**config.mk**
```make
export PLATFORM = asap7
export DESIGN_NAME = puf_eval_ctrl
export DESIGN_NICKNAME = d
export VERILOG_FILES = /design/src/rtl/puf_pkg.sv /design/src/rtl/puf_lfsr.sv /design/src/rtl/puf_eval_ctrl.sv
export SDC_FILE = /design/constraint.sdc
export NUM_CORES = 1
export LEC_CHECK = 0
export ABC_AREA = 0
export BUFFER_PORTS_ARGS = -buffer_cell BUFx3_ASAP7_75t_R
export CORE_MARGIN = 2
export CORE_UTILIZATION = 43
export CORNER = BC
export CTS_CLUSTER_SIZE = 30
export DETAILED_ROUTE_END_ITERATION = 16
export GPL_ROUTABILITY_DRIVEN = 0
export PLACE_DENSITY = 0.74
export SLEW_MARGIN = 20
export SYNTH_ARGS = -nofsm -noshare
export SYNTH_HDL_FRONTEND = slang
export SYNTH_SLANG_ARGS = --single-unit
```
**constraint.sdc**
```tcl
# times in ps, capacitances in fF
create_clock -name clk -period 290 [get_ports clk]
set_clock_uncertainty 20 [all_clocks]
set_input_delay 58 -clock clk [delete_from_list [all_inputs] [get_ports clk]]
set_output_delay 58 -clock clk [all_outputs]
set_load 3 [all_outputs]
```
**src/rtl/puf_pkg.sv**
```systemverilog
// -----------------------------------------------------------------------------
// puf_pkg -- shared definitions for the arbiter-PUF evaluation controller.
//
// Contents:
//   DEF_*        default values for the controller parameters
//   TAPS         feedback mask of the 64-stage challenge LFSR (x^64+x^63+x^61+x^60)
//   puf_state_e  controller FSM state encoding
//   cnt_width()  counter width helper that never returns zero
//
// Optional feature: defining PUF_STABILITY_EN enables the unstable-bit counter
// in puf_eval_ctrl.
// -----------------------------------------------------------------------------
package puf_pkg;

  localparam int DEF_NUM_STAGES = 64;
  localparam int DEF_RESP_BITS  = 128;
  localparam int DEF_VOTES      = 5;
  localparam int DEF_SETTLE_CYC = 4;

  // Taps are MSB-aligned so narrower chains can use the top bits of the mask.
  localparam logic [63:0] TAPS = 64'hD800_0000_0000_0000;

  typedef enum logic [2:0] {
    IDLE   = 3'd0,
    LOAD   = 3'd1,
    LAUNCH = 3'd2,
    SETTLE = 3'd3,
    SAMPLE = 3'd4,
    RELAX  = 3'd5,
    DONE   = 3'd6
  } puf_state_e;

  // Width needed to index max_val items; at least 1 so a single-entry
  // range still yields a legal vector.
  function automatic int cnt_width(input int max_val);
    return (max_val > 1) ? $clog2(max_val) : 1;
  endfunction

endpackage

```
**src/rtl/puf_lfsr.sv**
```systemverilog
// -----------------------------------------------------------------------------
// puf_lfsr -- Fibonacci LFSR that generates successive PUF challenges.
//
// Parameters:
//   WIDTH     register width (2..64)
//   TAP_MASK  feedback taps; defaults to the MSB-aligned slice of puf_pkg::TAPS
//
// Ports:
//   clk    clock
//   rst    synchronous active-high reset, clears state to zero
//   load   load seed (an all-zero seed is replaced by all-ones)
//   step   advance one step: shift left, XOR of tapped bits into bit 0
//   seed   initial value, sampled when load=1
//   state  current challenge
// -----------------------------------------------------------------------------
module puf_lfsr
  import puf_pkg::*;
#(
  parameter int                WIDTH    = DEF_NUM_STAGES,
  parameter logic [WIDTH-1:0]  TAP_MASK = WIDTH'(TAPS >> (64 - WIDTH))
) (
  input  logic             clk,
  input  logic             rst,
  input  logic             load,
  input  logic             step,
  input  logic [WIDTH-1:0] seed,
  output logic [WIDTH-1:0] state
);

  logic feedback;

  assign feedback = ^(state & TAP_MASK);

  // An all-zero state is the LFSR lock-up point, so a zero seed is replaced
  // with all-ones to guarantee a non-degenerate challenge sequence.
  always_ff @(posedge clk) begin
    if (rst) begin
      state <= '0;
    end else if (load) begin
      state <= (seed == '0) ? '1 : seed;
    end else if (step) begin
      state <= {state[WIDTH-2:0], feedback};
    end
  end

endmodule

```
**src/rtl/puf_eval_ctrl.sv**
```systemverilog
// -----------------------------------------------------------------------------
// puf_eval_ctrl -- arbiter-PUF evaluation controller.
//
// For each of RESP_BITS response bits the controller applies one challenge,
// fires VOTES races (launch high for SETTLE_CYC+2 cycles, low for SETTLE_CYC
// cycles), majority-votes the arbiter results and then steps the challenge
// LFSR. One bit takes 1 + VOTES*(2*SETTLE_CYC+2) cycles.
//
// Parameters:
//   NUM_STAGES  challenge width, 2..64
//   RESP_BITS   response length
//   VOTES       evaluations per bit, odd and >= 1
//   SETTLE_CYC  race settle / relax time in cycles, >= 1
//
// Ports:
//   clk           clock
//   rst           synchronous active-high reset
//   start         request a response (accepted only in IDLE)
//   seed          initial challenge, sampled on start acceptance
//   challenge     select bits to the delay-chain multiplexers
//   launch        race edge into both chain inputs
//   arb_out       synchronised arbiter result
//   busy          high from start acceptance until resp_valid rises
//   resp_valid    response available, held until resp_ready
//   resp_ready    consumer accepts the response
//   resp          voted response
//   unstable_cnt  number of non-unanimous bits (valid with resp_valid)
//
// Build option: define PUF_STABILITY_EN to enable the unstable-bit counter;
// otherwise unstable_cnt is tied to zero.
// -----------------------------------------------------------------------------
module puf_eval_ctrl
  import puf_pkg::*;
#(
  parameter int NUM_STAGES = DEF_NUM_STAGES,
  parameter int RESP_BITS  = DEF_RESP_BITS,
  parameter int VOTES      = DEF_VOTES,
  parameter int SETTLE_CYC = DEF_SETTLE_CYC
) (
  input  logic                           clk,
  input  logic                           rst,
  input  logic                           start,
  input  logic [NUM_STAGES-1:0]          seed,
  output logic [NUM_STAGES-1:0]          challenge,
  output logic                           launch,
  input  logic                           arb_out,
  output logic                           busy,
  output logic                           resp_valid,
  input  logic                           resp_ready,
  output logic [RESP_BITS-1:0]           resp,
  output logic [$clog2(RESP_BITS+1)-1:0] unstable_cnt
);

  localparam int VOTE_W = $clog2(VOTES + 1);
  localparam int IDX_W  = cnt_width(RESP_BITS);
  localparam int CYC_W  = cnt_width(SETTLE_CYC);
  localparam int UNST_W = $clog2(RESP_BITS + 1);

  localparam logic [VOTE_W-1:0] VOTES_C   = VOTE_W'(VOTES);
  localparam logic [VOTE_W-1:0] MAJORITY  = VOTE_W'(VOTES / 2);
  localparam logic [CYC_W-1:0]  CYC_LAST  = CYC_W'(SETTLE_CYC - 1);
  localparam logic [IDX_W-1:0]  IDX_LAST  = IDX_W'(RESP_BITS - 1);

  if (NUM_STAGES < 2 || NUM_STAGES > 64) begin : g_bad_stages
    $error("puf_eval_ctrl: NUM_STAGES must be in 2..64");
  end
  if (VOTES < 1 || (VOTES % 2) == 0) begin : g_bad_votes
    $error("puf_eval_ctrl: VOTES must be odd and at least 1");
  end
  if (SETTLE_CYC < 1) begin : g_bad_settle
    $error("puf_eval_ctrl: SETTLE_CYC must be at least 1");
  end

  puf_state_e        state;
  puf_state_e        state_next;
  logic [CYC_W-1:0]  cyc_cnt;
  logic [VOTE_W-1:0] eval_cnt;
  logic [VOTE_W-1:0] ones_cnt;
  logic [IDX_W-1:0]  bit_idx;

  logic start_acc;
  logic cyc_last;
  logic last_vote;
  logic last_bit;
  logic bit_done;

  assign start_acc = (state == IDLE) && start;
  assign cyc_last  = (cyc_cnt == CYC_LAST);
  assign last_vote = (eval_cnt == VOTES_C);
  assign last_bit  = (bit_idx == IDX_LAST);
  // Final RELAX cycle of the last vote: the bit is decided and the
  // challenge moves on.
  assign bit_done  = (state == RELAX) && cyc_last && last_vote;

  // ---------------------------------------------------------------------------
  // Challenge generator
  // ---------------------------------------------------------------------------
  puf_lfsr #(
    .WIDTH (NUM_STAGES)
  ) u_lfsr (
    .clk   (clk),
    .rst   (rst),
    .load  (start_acc),
    .step  (bit_done),
    .seed  (seed),
    .state (challenge)
  );

  // ---------------------------------------------------------------------------
  // Next-state logic
  // ---------------------------------------------------------------------------
  always_comb begin
    // NOTE: assigning a default before the case keeps every path driven,
    // so no latch is inferred for state_next.
    state_next = state;
    case (state)
      IDLE:    if (start) state_next = LOAD;
      LOAD:    state_next = LAUNCH;
      LAUNCH:  state_next = SETTLE;
      SETTLE:  if (cyc_last) state_next = SAMPLE;
      SAMPLE:  state_next = RELAX;
      RELAX: begin
        if (cyc_last) begin
          if (!last_vote)    state_next = LAUNCH;
          else if (last_bit) state_next = DONE;
          else               state_next = LOAD;
        end
      end
      DONE:    if (resp_ready) state_next = IDLE;
      default: state_next = IDLE;
    endcase
  end

  // ---------------------------------------------------------------------------
  // State, counters and response register
  // ---------------------------------------------------------------------------
  // NOTE: sequential state uses non-blocking assignments so every register
  // samples pre-edge values regardless of statement order.
  always_ff @(posedge clk) begin
    if (rst) begin
      // NOTE: resp is a plain flop vector (not a RAM), so it is cleared
      // here along with the control state.
      state    <= IDLE;
      cyc_cnt  <= '0;
      eval_cnt <= '0;
      ones_cnt <= '0;
      bit_idx  <= '0;
      resp     <= '0;
    end else begin
      state <= state_next;

      // Phase timer runs only inside SETTLE and RELAX and is zero elsewhere,
      // so each phase starts counting from zero.
      if ((state == SETTLE || state == RELAX) && !cyc_last) begin
        cyc_cnt <= cyc_cnt + CYC_W'(1);
      end else begin
        cyc_cnt <= '0;
      end

      case (state)
        IDLE: begin
          if (start) begin
            resp     <= '0;
            bit_idx  <= '0;
            eval_cnt <= '0;
            ones_cnt <= '0;
          end
        end
        LOAD: begin
          eval_cnt <= '0;
          ones_cnt <= '0;
        end
        SAMPLE: begin
          ones_cnt <= ones_cnt + VOTE_W'(arb_out);
          eval_cnt <= eval_cnt + VOTE_W'(1);
        end
        RELAX: begin
          if (bit_done) begin
            resp[bit_idx] <= (ones_cnt > MAJORITY);
            // Hold at the last index so the counter never wraps in a run.
            if (!last_bit) bit_idx <= bit_idx + IDX_W'(1);
          end
        end
        default: ;
      endcase
    end
  end

  // ---------------------------------------------------------------------------
  // Registered outputs
  // ---------------------------------------------------------------------------
  // Decoded from state_next into flops so launch reaches the delay chains
  // glitch-free; a decode glitch would fire a spurious race.
  always_ff @(posedge clk) begin
    if (rst) begin
      launch     <= 1'b0;
      busy       <= 1'b0;
      resp_valid <= 1'b0;
    end else begin
      launch     <= (state_next == LAUNCH) || (state_next == SETTLE) ||
                    (state_next == SAMPLE);
      busy       <= (state_next != IDLE) && (state_next != DONE);
      resp_valid <= (state_next == DONE);
    end
  end

  // ---------------------------------------------------------------------------
  // Unstable-bit counter
  // ---------------------------------------------------------------------------
`ifdef PUF_STABILITY_EN
  logic [UNST_W-1:0] unst_q;

  // A bit is unstable when its votes were not unanimous.
  always_ff @(posedge clk) begin
    if (rst) begin
      unst_q <= '0;
    end else if (start_acc) begin
      unst_q <= '0;
    end else if (bit_done && (ones_cnt != '0) && (ones_cnt != VOTES_C)) begin
      unst_q <= unst_q + UNST_W'(1);
    end
  end

  assign unstable_cnt = unst_q;
`else
  assign unstable_cnt = '0;
`endif

endmodule

```
==> results.md, run 1 <==
- Outcome: finished, final reports clean
- Post-synth top area cell: DFFHQNx1
- Final hold vios: 0
- Synth unique cells: 31
- Quantity of I/O buffers inserted on ports: 263
- Core region area: 373 sq um
- CP max FO: 84
- Drt via density: 7.34
- Final Power: 0.00271 W
- Max cap viols: 0
- Final WL: 4700 um
- Largest net degree at the start of global routing: 85
- Adder-cell share of the synthesized area: 0%
- Drt drc: 0
- Reg power frac: 45.0%
- Die area: 553 sq um
- WP data required: 333 ps
- Global-route wire length before repair: 7110 um
- Postcts setup bufs: 0
- Pin slew with the least headroom to its limit: 184 ps
- Clock buffer depth: 3
- Power per Cell Area: 13500 mW/mm^2
- Sink Count: 213
- Routed via count: 13.5k
- Initial DRC Count: 395
- Crit path DAT: 329 ps
- Count of state elements after synthesis: 213
- Top cells by area, synth: DFFHQNx1 (38%), AO21x1 (14%), AOI21x1 (9.3%)
- TNS Setup: 0 ps
- Hpwl dp: 3280 um
- Final setup violation count: 0
- Starting Density: 44.0%
- XOR/XNOR Fraction of Synth Area: 0.489%
- Worst-path clk slew: 12 ps
- Crit Path Category: flop to flop
- Antenna Nets Post-Route: 0
- Worst Setup Start Kind: flop
- Simple-Gate Fraction of Synth Area: 13.7%
- Root buf cell: BUFx4
- Area Growth Syn to Fin: 22.6%
- Final net count: 1755
- DRT Pass-1 Iters: 4
- CP delay by family, top: simple AND/OR/NAND/NOR gates
- Avg Cell Area, Syn: 0.121 sq um
- Crit-path most repeated cell: AO21x1
- Yosys synthesis warning count: 1
- Synth top area share: 37.9%
- Pleak: 133 nW
- Total gr overflow: 0
- Crit share post-route: 98.5%
- Boundary Pins: 272
- Vias in the first global route: 12.5k
- CP Cell Sequence: NOR2x1 > NAND2x2 > BUFx6f > AO21x1 > AOI21x1 > AO21x1 > AND2x2
- Fmax: 3.50 GHz
- Leading cell type in the layout, fill and taps excluded: BUFx3
- Critical path's largest stage delay: 57 ps
- Combinational fraction of design power: 16.7%
- Minimum clock period: 286 ps
- Routed wire per std cell: 2.55 um
- Sequential fraction of the synthesis area: 37.9%
- Unrepaired setup endpoints after global routing: false
- Net Sw Power: 0.000699 W
- Die Y: 23.5 um
- Aggregate global-route resource usage: 9.76%
- Clock Latency Late Sink: 74 ps
- Slew Limit Fails: 0
- CTS tree: done
- Clock power frac: 38.3%
- Largest family of logic cells by synthesized area: compound AO/OA/AOI/OAI gates
- VDD IR-drop max: 4.41 mV
- Slowest-stage cell, CP: DFFHQNx1
- Die W: 23.5 um
- Buf+Inv Stages, Crit Path: 1
- Proportion of layout cells with a drive suffix above 1: 41.2%
- Critical Path End Type: flop
- Worst slew margin: 42.6%
- Mapped Cells: 1349
- Switch share: 25.8%
- Row cnt: 71
- Commonest non-fill, non-tap cells in the layout: BUFx3 (279), AO21x1 (264), INVx1 (215), DFFHQNx1 (213), AND2x2 (142)
- Antenna Cells: 0
- Clock buffer count from CTS: 26
- Cell-internal power: 0.00201 W
- Compound-Gate Fraction of Synth Area: 35.3%
- CTS H-tree lvls: 1
- Hold Crit Class: input pin to flop
- Synth Cell Area: 164 sq um
## layout make-up
class,count,area (sq um)
sequential,213,62.1
timing repair buffer,423,36.7
tie,8,0.350
multi-input combinational,798,81.1
tap,142,4.14
inverter,216,9.48
clock buffer,44,7.10
fill,1779,172
clock inverter,1,0.0729
## layer usage
metal  part of all wire (%)  up-vias  wire, um  track usage [%]
M2                       35     7152      1640             20.9
M7                        0        -         0                0
M5                      4.0        0       187             2.14
M1                        -     5206         -                -
M4                       14      179       668             5.17
M6                        0        0         0                0
M3                       47     1011      2200             19.5
## final timing paths
path / startpoint / endpoint / slack (ps) / depth (start not counted)
setup reg to reg: state[0] / resp[68] / 4 / 7
hold / removal: arb_out / ones_cnt[0] / 6 / 4
setup / recovery: state[0] / resp[68] / 4 / 7
hold reg to reg: eval_cnt[1] / eval_cnt[2] / 33 / 2
## per-stage QoR
stage          area (sq um)  hold WS [ps]  util (%)  setup slack, ps  cells
6_report                201          5.63      53.9             4.21   1845
5_1_grt                 201          2.37      53.9             10.9   1845
4_1_cts                 201          2.91      53.9             33.4   1845
3_5_place_dp            184          33.4      49.4             19.6   1668
3_3_place_gp            184          33.1      49.4             20.9   1668
2_1_floorplan           164          30.7         -             36.2   1356
## cell usage after synthesis (all sizes together)
| cell type | n |
|---|---|
| AO221 | 1 |
| OAI21 | 6 |
| OA211 | 69 |
| AND3 | 24 |
| XOR2 | 1 |
| OR3 | 18 |
| NOR3 | 1 |
| AO21 | 265 |
| AOI22 | 62 |
| NOR2 | 12 |
| AO32 | 1 |
| OR2 | 2 |
| OR5 | 10 |
| AOI21 | 130 |
| BUF | 121 |
| AND4 | 12 |
| NAND2 | 6 |
| AOI211 | 1 |
| DFFHQN | 213 |
| OR4 | 18 |
| XNOR2 | 4 |
| AND2 | 143 |
| OA21 | 12 |
| TIELO | 1 |
| INV | 216 |
## flip-flops by register name, summed over array words and instances (netlist names)
name and flops:
bit_idx 7, busy 1, cyc_cnt 2, eval_cnt 3, launch 1, ones_cnt 3, resp 128, resp_valid 1
state 3, u_lfsr.state 64
## worst register-to-register path, stage by stage, from the launching register on
cell      delay (ps)
DFFHQNx1          57
NOR2x1            33
NAND2x2           15
BUFx6f            21
AO21x1            93
AOI21x1            9
AO21x1            14
AND2x2            15
## repair_timing
| item | 4_1_cts | 5_1_grt |
|---|---|---|
| hold endpoints to repair | 74 | 0 |
| endpoints found under the setup margin | 0 | 0 |
| hold buffers | 132 | 0 |
| resized for setup | 0 | 0 |
## power by group through the flow
stage | logic (W) | registers [W] | clock network, W
after floorplan | 0.000318 | 0.00124 | 0
after global placement | 0.000405 | 0.00125 | 0
after detailed placement | 0.000406 | 0.00125 | 0
after CTS | 0.000447 | 0.00122 | 0.00104
after global routing | 0.000468 | 0.00122 | 0.00108
final | 0.000452 | 0.00122 | 0.00104
## kinds of logic after synthesis
kind of cell	Yosys count
AOI/OAI and AO/OA	547
buffers and inverters	337
and+or+nand+nor	246
DFF	213
xor gates and xnor gates	5
other	1
Note: power is estimated with default switching activity, not from simulation.
==> run 2, diff against run 1 <==
- BUFFER_PORTS_ARGS: -buffer_cell BUFx3_ASAP7_75t_R -> not set
- CTS_CLUSTER_SIZE: 30 -> 10
- DONT_BUFFER_PORTS: not set -> 1
- PLACE_DENSITY: 0.74 -> 0.67
- clock period: 290 -> 310 ps (I/O delays scaled with it)
==> run 2 against run 1 <==
  * Final area is 10% lower
  * Global-route usage increased by 0.061 points
  * Cell count down 11%
  * Register-to-register slack improved by 14 ps
  * Utilization decreased by 5.4 points
  * Clock power down 21%
  * Routed wire length increased by 0.87%
  * Sequential share of layout area rose by 3.4 points
  * Largest cell class unchanged
  * Non-clock buffer count shrank 198
  * Largest power group unchanged
==> results.md, run 2 (synthesis results as in run 1) <==
- M4 routed WL: 605 um (was 668 um)
- Cell-internal power: 0.00171 W (was 0.00201 W)
- Routed wl M3: 2270 um (was 2200 um)
- Pin slew with the least headroom to its limit: 282 ps (was 184 ps)
- CTS H-tree lvls: 1 (unchanged)
- Die area: 553 sq um (unchanged)
- Hold Crit Class: input pin to flop (unchanged)
- Worst-path clk slew: 13 ps (was 12 ps)
- Die W: 23.5 um (unchanged)
- Die Y: 23.5 um (unchanged)
- Final net count: 1557 (was 1755)
- Root buf cell: BUFx4 (unchanged)
- Quantity of I/O buffers inserted on ports: 0 (was 263)
- Slew Limit Fails: 0 (unchanged)
- DRT Pass-1 Iters: 4 (unchanged)
- Area after DPL: 161 sq um (was 184 sq um)
- Initial DRC Count: 400 (was 395)
- PostCTS Resize Cnt: 0 (unchanged)
- WP data required: 359 ps (was 333 ps)
- Unrepaired setup endpoints after global routing: false (unchanged)
- Aggregate global-route resource usage: 9.82% (was 9.76%)
- TNS Setup: 0 ps (unchanged)
- Final hold vios: 0 (unchanged)
- Commonest non-fill, non-tap cells in the layout: AO21x1 (264), INVx1 (215), DFFHQNx1 (213), BUFx2 (208), AND2x2 (142) (was BUFx3 (279), AO21x1 (264), INVx1 (215), DFFHQNx1 (213), AND2x2 (142))
- Worst Setup Start Kind: flop (unchanged)
- Area Growth Syn to Fin: 10.3% (was 22.6%)
- Filler instances: 1751 (was 1779)
- Final WL: 4740 um (was 4700 um)
- Crit share post-route: 94.1% (was 98.5%)
- Worst setup path startpoint: state[1] (was state[0])
- Cts-stage hold buffer count: 192 (was 132)
- Routed wire per std cell: 2.89 um (was 2.55 um)
- Pleak: 112 nW (was 133 nW)
- Final setup violation count: 0 (unchanged)
- Hpwl dp: 3180 um (was 3280 um)
- Core region area: 373 sq um (unchanged)
- Clock Latency Late Sink: 73 ps (was 74 ps)
- Sink Count: 213 (unchanged)
- Hold WS: 4.26 ps (was 5.63 ps)
- Drt via density: 7.92 (was 7.34)
- Hold path start: resp_ready (was arb_out)
- Vias in the first global route: 11.8k (was 12.5k)
- Proportion of layout cells with a drive suffix above 1: 33.3% (was 41.2%)
- Worst slew margin: 11.9% (was 42.6%)
- Postcts setup bufs: 0 (unchanged)
- Critical Path End Type: flop (unchanged)
- Post-Layout Inst Area: 181 sq um (was 201 sq um)
- CP max FO: 43 (was 84)
- Crit path DAT: 341 ps (was 329 ps)
- Reg power frac: 49.0% (was 45.0%)
- Max FFs per register: 128 (unchanged)
- Largest net degree at the start of global routing: 106 (was 85)
- Non-filler cells, final: 1642 (was 1845)
- Placed Instances: 1404 (was 1668)
- CTS tree: done (unchanged)
- Total gr overflow: 0 (unchanged)
- Power per Cell Area: 12900 mW/mm^2 (was 13500 mW/mm^2)
- VDD IR-drop max: 3.69 mV (was 4.41 mV)
- Largest Register: resp (unchanged)
- Critical path's largest stage delay: 62 ps (was 57 ps)
- Leading cell type in the layout, fill and taps excluded: AO21x1 (was BUFx3)
- Fmax: 3.43 GHz (was 3.50 GHz)
- Antenna Nets Post-Route: 0 (unchanged)
- CP Cell Sequence: AND4x1 > AO21x2 > BUFx24 > AOI21x1 > AO21x1 > AND2x2 (was NOR2x1 > NAND2x2 > BUFx6f > AO21x1 > AOI21x1 > AO21x1 > AND2x2)
- Final core occ: 48.5% (was 53.9%)
- Slowest-stage cell, CP: DFFHQNx1 (unchanged)
- Clock buffer count from CTS: 26 (unchanged)
- Max cap viols: 0 (unchanged)
- Routed via count: 13.0k (was 13.5k)
- Switch share: 26.7% (was 25.8%)
- Net Sw Power: 0.000623 W (was 0.000699 W)
- Crit Path Category: flop to flop (unchanged)
- WL M2: 1630 um (was 1640 um)
- Minimum clock period: 292 ps (was 286 ps)
- Clock buffer depth: 3 (unchanged)
- Antenna Cells: 0 (unchanged)
- Starting Density: 44.0% (unchanged)
- Clock power frac: 35.2% (was 38.3%)
- Global-route wire length before repair: 7000 um (was 7110 um)
- Row cnt: 71 (unchanged)
- Regs by FF count: resp (128), u_lfsr.state (64), bit_idx (7) (unchanged)
- Worst reg2reg startpoint: state[1] (was state[0])
- Outcome: finished, final reports clean (unchanged)
- Boundary Pins: 272 (unchanged)
- Drt drc: 0 (unchanged)
- Combinational fraction of design power: 15.8% (was 16.7%)
run 2: cell count changes in the layout (fill, tap and decap cells not counted), sizes merged:
cell and delta:
INV -1, BUF -202
run 2: power by group through the flow:
stage | sequential [W] | clock (W) | combinational, W
after floorplan | 0.00116 | 0 | 0.000297
after global placement | 0.00117 | 0 | 0.000286
after detailed placement | 0.00117 | 0 | 0.000286
after CTS | 0.00114 | 0.000827 | 0.000359
after global routing | 0.00115 | 0.000860 | 0.000381
final | 0.00114 | 0.000822 | 0.000368
run 2: layout make-up:
| type | count | area [sq um] | share of cell area, % |
|---|---|---|---|
| multi-input combinational | 798 | 81.1 | 44.8 |
| sequential | 213 | 62.1 | 34.4 |
| timing repair buffer | 225 | 18.0 | 9.94 |
| inverter | 216 | 9.48 | 5.24 |
| clock buffer | 40 | 5.70 | 3.15 |
| tap | 142 | 4.14 | 2.29 |
| tie | 8 | 0.350 | 0.194 |
run 2: metal layers:
layer / GRT usage, % / vias to the layer above / part of all wire, %
M5: 2.68 / 4 / 5.0
M6: 0 / 0 / 0.021
M4: 4.32 / 247 / 13
M7: 0 / - / 0
M3: 20.0 / 1004 / 48
M2: 20.9 / 6950 / 34
M1: - / 4805 / -
run 2: final timing paths:
| path | endpoint | slack [ps] | depth (start not counted) |
|---|---|---|---|
| setup / recovery | resp[52] | 18 | 6 |
| hold / removal | busy | 4 | 5 |
| setup reg to reg | resp[52] | 18 | 6 |
| hold reg to reg | eval_cnt[1] | 34 | 2 |
run 2: worst max-delay path: cells and delay by family, from the launching register on:
family	cells	cell delay, ps
buffers and inverters	1	26
AOI/OAI and AO/OA	3	69
DFF	1	62
and+or+nand+nor	2	66
run 2: through the flow:
stage          worst slack, ps  total power [W]
2_1_floorplan             52.2          0.00146
3_3_place_gp              41.3          0.00146
3_5_place_dp              37.6          0.00146
4_1_cts                   36.3          0.00233
5_1_grt                   17.9          0.00239
6_report                  18.2          0.00234
==> run 3, diff against run 2 <==
- clock period: 310 -> 295 ps (I/O delays scaled with it)
==> run 3 against run 2 <==
  * Register-to-register slack got worse by 11 ps
  * Hold slack improved by 2.8 ps
  * Critical path depth rose by 1
  * Sequential share of layout area down 0.16 points
  * Clock power rose by 3.9%
  * Total power increased by 4.9%
  * Final area increased by 0.48%
  * Non-clock buffer count grew 13
==> results.md, run 3 (synthesis results as in run 1) <==
- Leading cell type in the layout, fill and taps excluded: AO21x1 (unchanged)
- Die area: 553 sq um (unchanged)
- Fmax: 3.47 GHz (was 3.43 GHz)
- Reg area: 62.1 sq um (unchanged)
- Area after DPL: 161 sq um (about the same)
- Largest Register: resp (unchanged)
- Vias in the first global route: 11.7k (was 11.8k)
- Power per Cell Area: 13500 mW/mm^2 (was 12900 mW/mm^2)
- Unrepaired setup endpoints after global routing: false (unchanged)
- Routed via count: 13.1k (was 13.0k)
- Largest net degree at the start of global routing: 93 (was 106)
- VDD IR-drop max: 4.04 mV (was 3.69 mV)
- Post-Layout Inst Area: 182 sq um (was 181 sq um)
- Boundary Pins: 272 (unchanged)
- Final WL: 4800 um (was 4740 um)
- Antenna Nets Post-Route: 0 (unchanged)
- WL M2: 1620 um (was 1630 um)
- Routed wire per std cell: 2.91 um (was 2.89 um)
- Worst slew margin: 46.1% (was 11.9%)
- Final hold vios: 0 (unchanged)
- Multi-input logic area: 81.1 sq um (unchanged)
- Final core occ: 48.7% (was 48.5%)
- Pleak: 113 nW (was 112 nW)
- Cts-stage hold buffer count: 201 (was 192)
- Max FFs per register: 128 (unchanged)
- Proportion of layout cells with a drive suffix above 1: 33.7% (was 33.3%)
- Initial DRC Count: 334 (was 400)
- Pin slew with the least headroom to its limit: 172 ps (was 282 ps)
- Drt via density: 7.91 (was 7.92)
- CTS tree: done (unchanged)
- Slew Limit Fails: 0 (unchanged)
- Crit share post-route: 97.6% (was 94.1%)
- RR Endpoint: resp[63] (was resp[52])
- Clock buffer count from CTS: 26 (unchanged)
- Worst setup path startpoint: state[0] (was state[1])
- Regs by FF count: resp (128), u_lfsr.state (64), bit_idx (7) (unchanged)
- Crit Path Category: flop to flop (unchanged)
- Starting Density: 44.0% (unchanged)
- Clock buffer depth: 3 (unchanged)
- Die Y: 23.5 um (unchanged)
- Final net count: 1570 (was 1557)
- Placed Instances: 1413 (was 1404)
- CTS H-tree lvls: 1 (unchanged)
- CP endpoint: resp[63] (was resp[52])
- Max cap viols: 0 (unchanged)
- Row cnt: 71 (unchanged)
- Routed wl M3: 2290 um (was 2270 um)
- DRT Pass-1 Iters: 4 (unchanged)
- Non-filler cells, final: 1652 (was 1642)
- Antenna Cells: 0 (unchanged)
- Quantity of I/O buffers inserted on ports: 0 (unchanged)
- Postcts setup bufs: 0 (unchanged)
- M4 routed WL: 625 um (was 605 um)
- CP max FO: 85 (was 43)
- R2R setup slack: 7 ps (was 18 ps)
- Commonest non-fill, non-tap cells in the layout: AO21x1 (264), INVx1 (215), DFFHQNx1 (213), BUFx2 (208), AND2x2 (142) (unchanged)
- Die W: 23.5 um (unchanged)
- Critical Path End Type: flop (unchanged)
- Worst-path clk slew: 12 ps (was 13 ps)
- Top Metal Used: M6 (unchanged)
- Minimum clock period: 288 ps (was 292 ps)
- Aggregate global-route resource usage: 9.95% (was 9.82%)
- Crit path DAT: 331 ps (was 341 ps)
- Hpwl dp: 3160 um (was 3180 um)
- Final setup violation count: 0 (unchanged)
- PostCTS Resize Cnt: 0 (unchanged)
- Hold Crit Class: input pin to flop (unchanged)
- Area Growth Syn to Fin: 10.8% (was 10.3%)
- R2r worst-path depth: 7 (was 6)
- Hold WS: 7.03 ps (was 4.26 ps)
- Worst Setup Start Kind: flop (unchanged)
- TNS Setup: 0 ps (unchanged)
- Global-route wire length before repair: 7070 um (was 7000 um)
- Clock Latency Late Sink: 76 ps (was 73 ps)
- Drt drc: 0 (unchanged)
- Worst reg2reg startpoint: state[0] (was state[1])
- Root buf cell: BUFx4 (unchanged)
- Sink Count: 213 (unchanged)
- Filler instances: 1781 (was 1751)
- Outcome: finished, final reports clean (unchanged)
- Total gr overflow: 0 (unchanged)
- Core region area: 373 sq um (unchanged)
- WP data required: 338 ps (was 359 ps)
==> run 3: cell types whose count changed in the layout (fill, tap and decap cells not counted), sizes merged <==
| cell | before | now |
|---|---|---|
| BUF | 265 | 274 |
| INV | 216 | 217 |
==> run 3: critical path: stages, from the launching register on <==
cell	delay, ps
DFFHQNx1	57
NOR2x1	31
NAND2x2	18
BUFx6f	23
AO21x1	36
AOI21x1	9
AO21x1	12
AND2x2	14
==> run 3: power breakdown <==
part	switching (W)	leakage (nW)	total, W	internal (W)
sequential	0.0000538	34.9	0.00120	0.00115
combinational	0.000212	73.1	0.000395	0.000183
clock	0.000395	4.59	0.000854	0.000459
total	0.000661	113	0.00245	0.00179
==> run 3: area by class of cell <==
class | count | area share (%)
clock buffer | 36 | 2.98
clock inverter | 1 | 0.0401
inverter | 216 | 5.22
multi-input combinational | 798 | 44.6
sequential | 213 | 34.2
tap | 142 | 2.28
tie | 8 | 0.193
timing repair buffer | 238 | 10.5
==> run 3: routing by layer <==
metal  global-route usage, %  up-vias
M6                         0        0
M2                      20.9     6959
M7                         0        -
M5                      2.99        2
M1                         -     4828
M4                      4.34      251
M3                      20.2     1022
==> run 3: worst min-delay path by stage <==
| stage | startpoint | slack (ps) | endpoint | cells past startpoint |
|---|---|---|---|---|
| floorplan | eval_cnt[2] | 31 | eval_cnt[2] | 3 |
| global placement | eval_cnt[1] | 33 | eval_cnt[1] | 2 |
| detailed placement | eval_cnt[1] | 33 | eval_cnt[1] | 2 |
| CTS | arb_out | 2 | ones_cnt[0] | 4 |
| global route | seed[37] | 4 | u_lfsr.state[37] | 4 |
| finish | seed[30] | 7 | u_lfsr.state[30] | 4 |
==> run 3: metrics by stage <==
| step | worst slack (ps) | power (W) |
|---|---|---|
| 6_report | 7.22 | 0.00245 |
| 5_1_grt | 1.51 | 0.00250 |
| 4_1_cts | 18.4 | 0.00244 |
| 3_5_place_dp | 30.4 | 0.00154 |
| 3_3_place_gp | 34.4 | 0.00154 |
| 2_1_floorplan | 40.2 | 0.00154 |
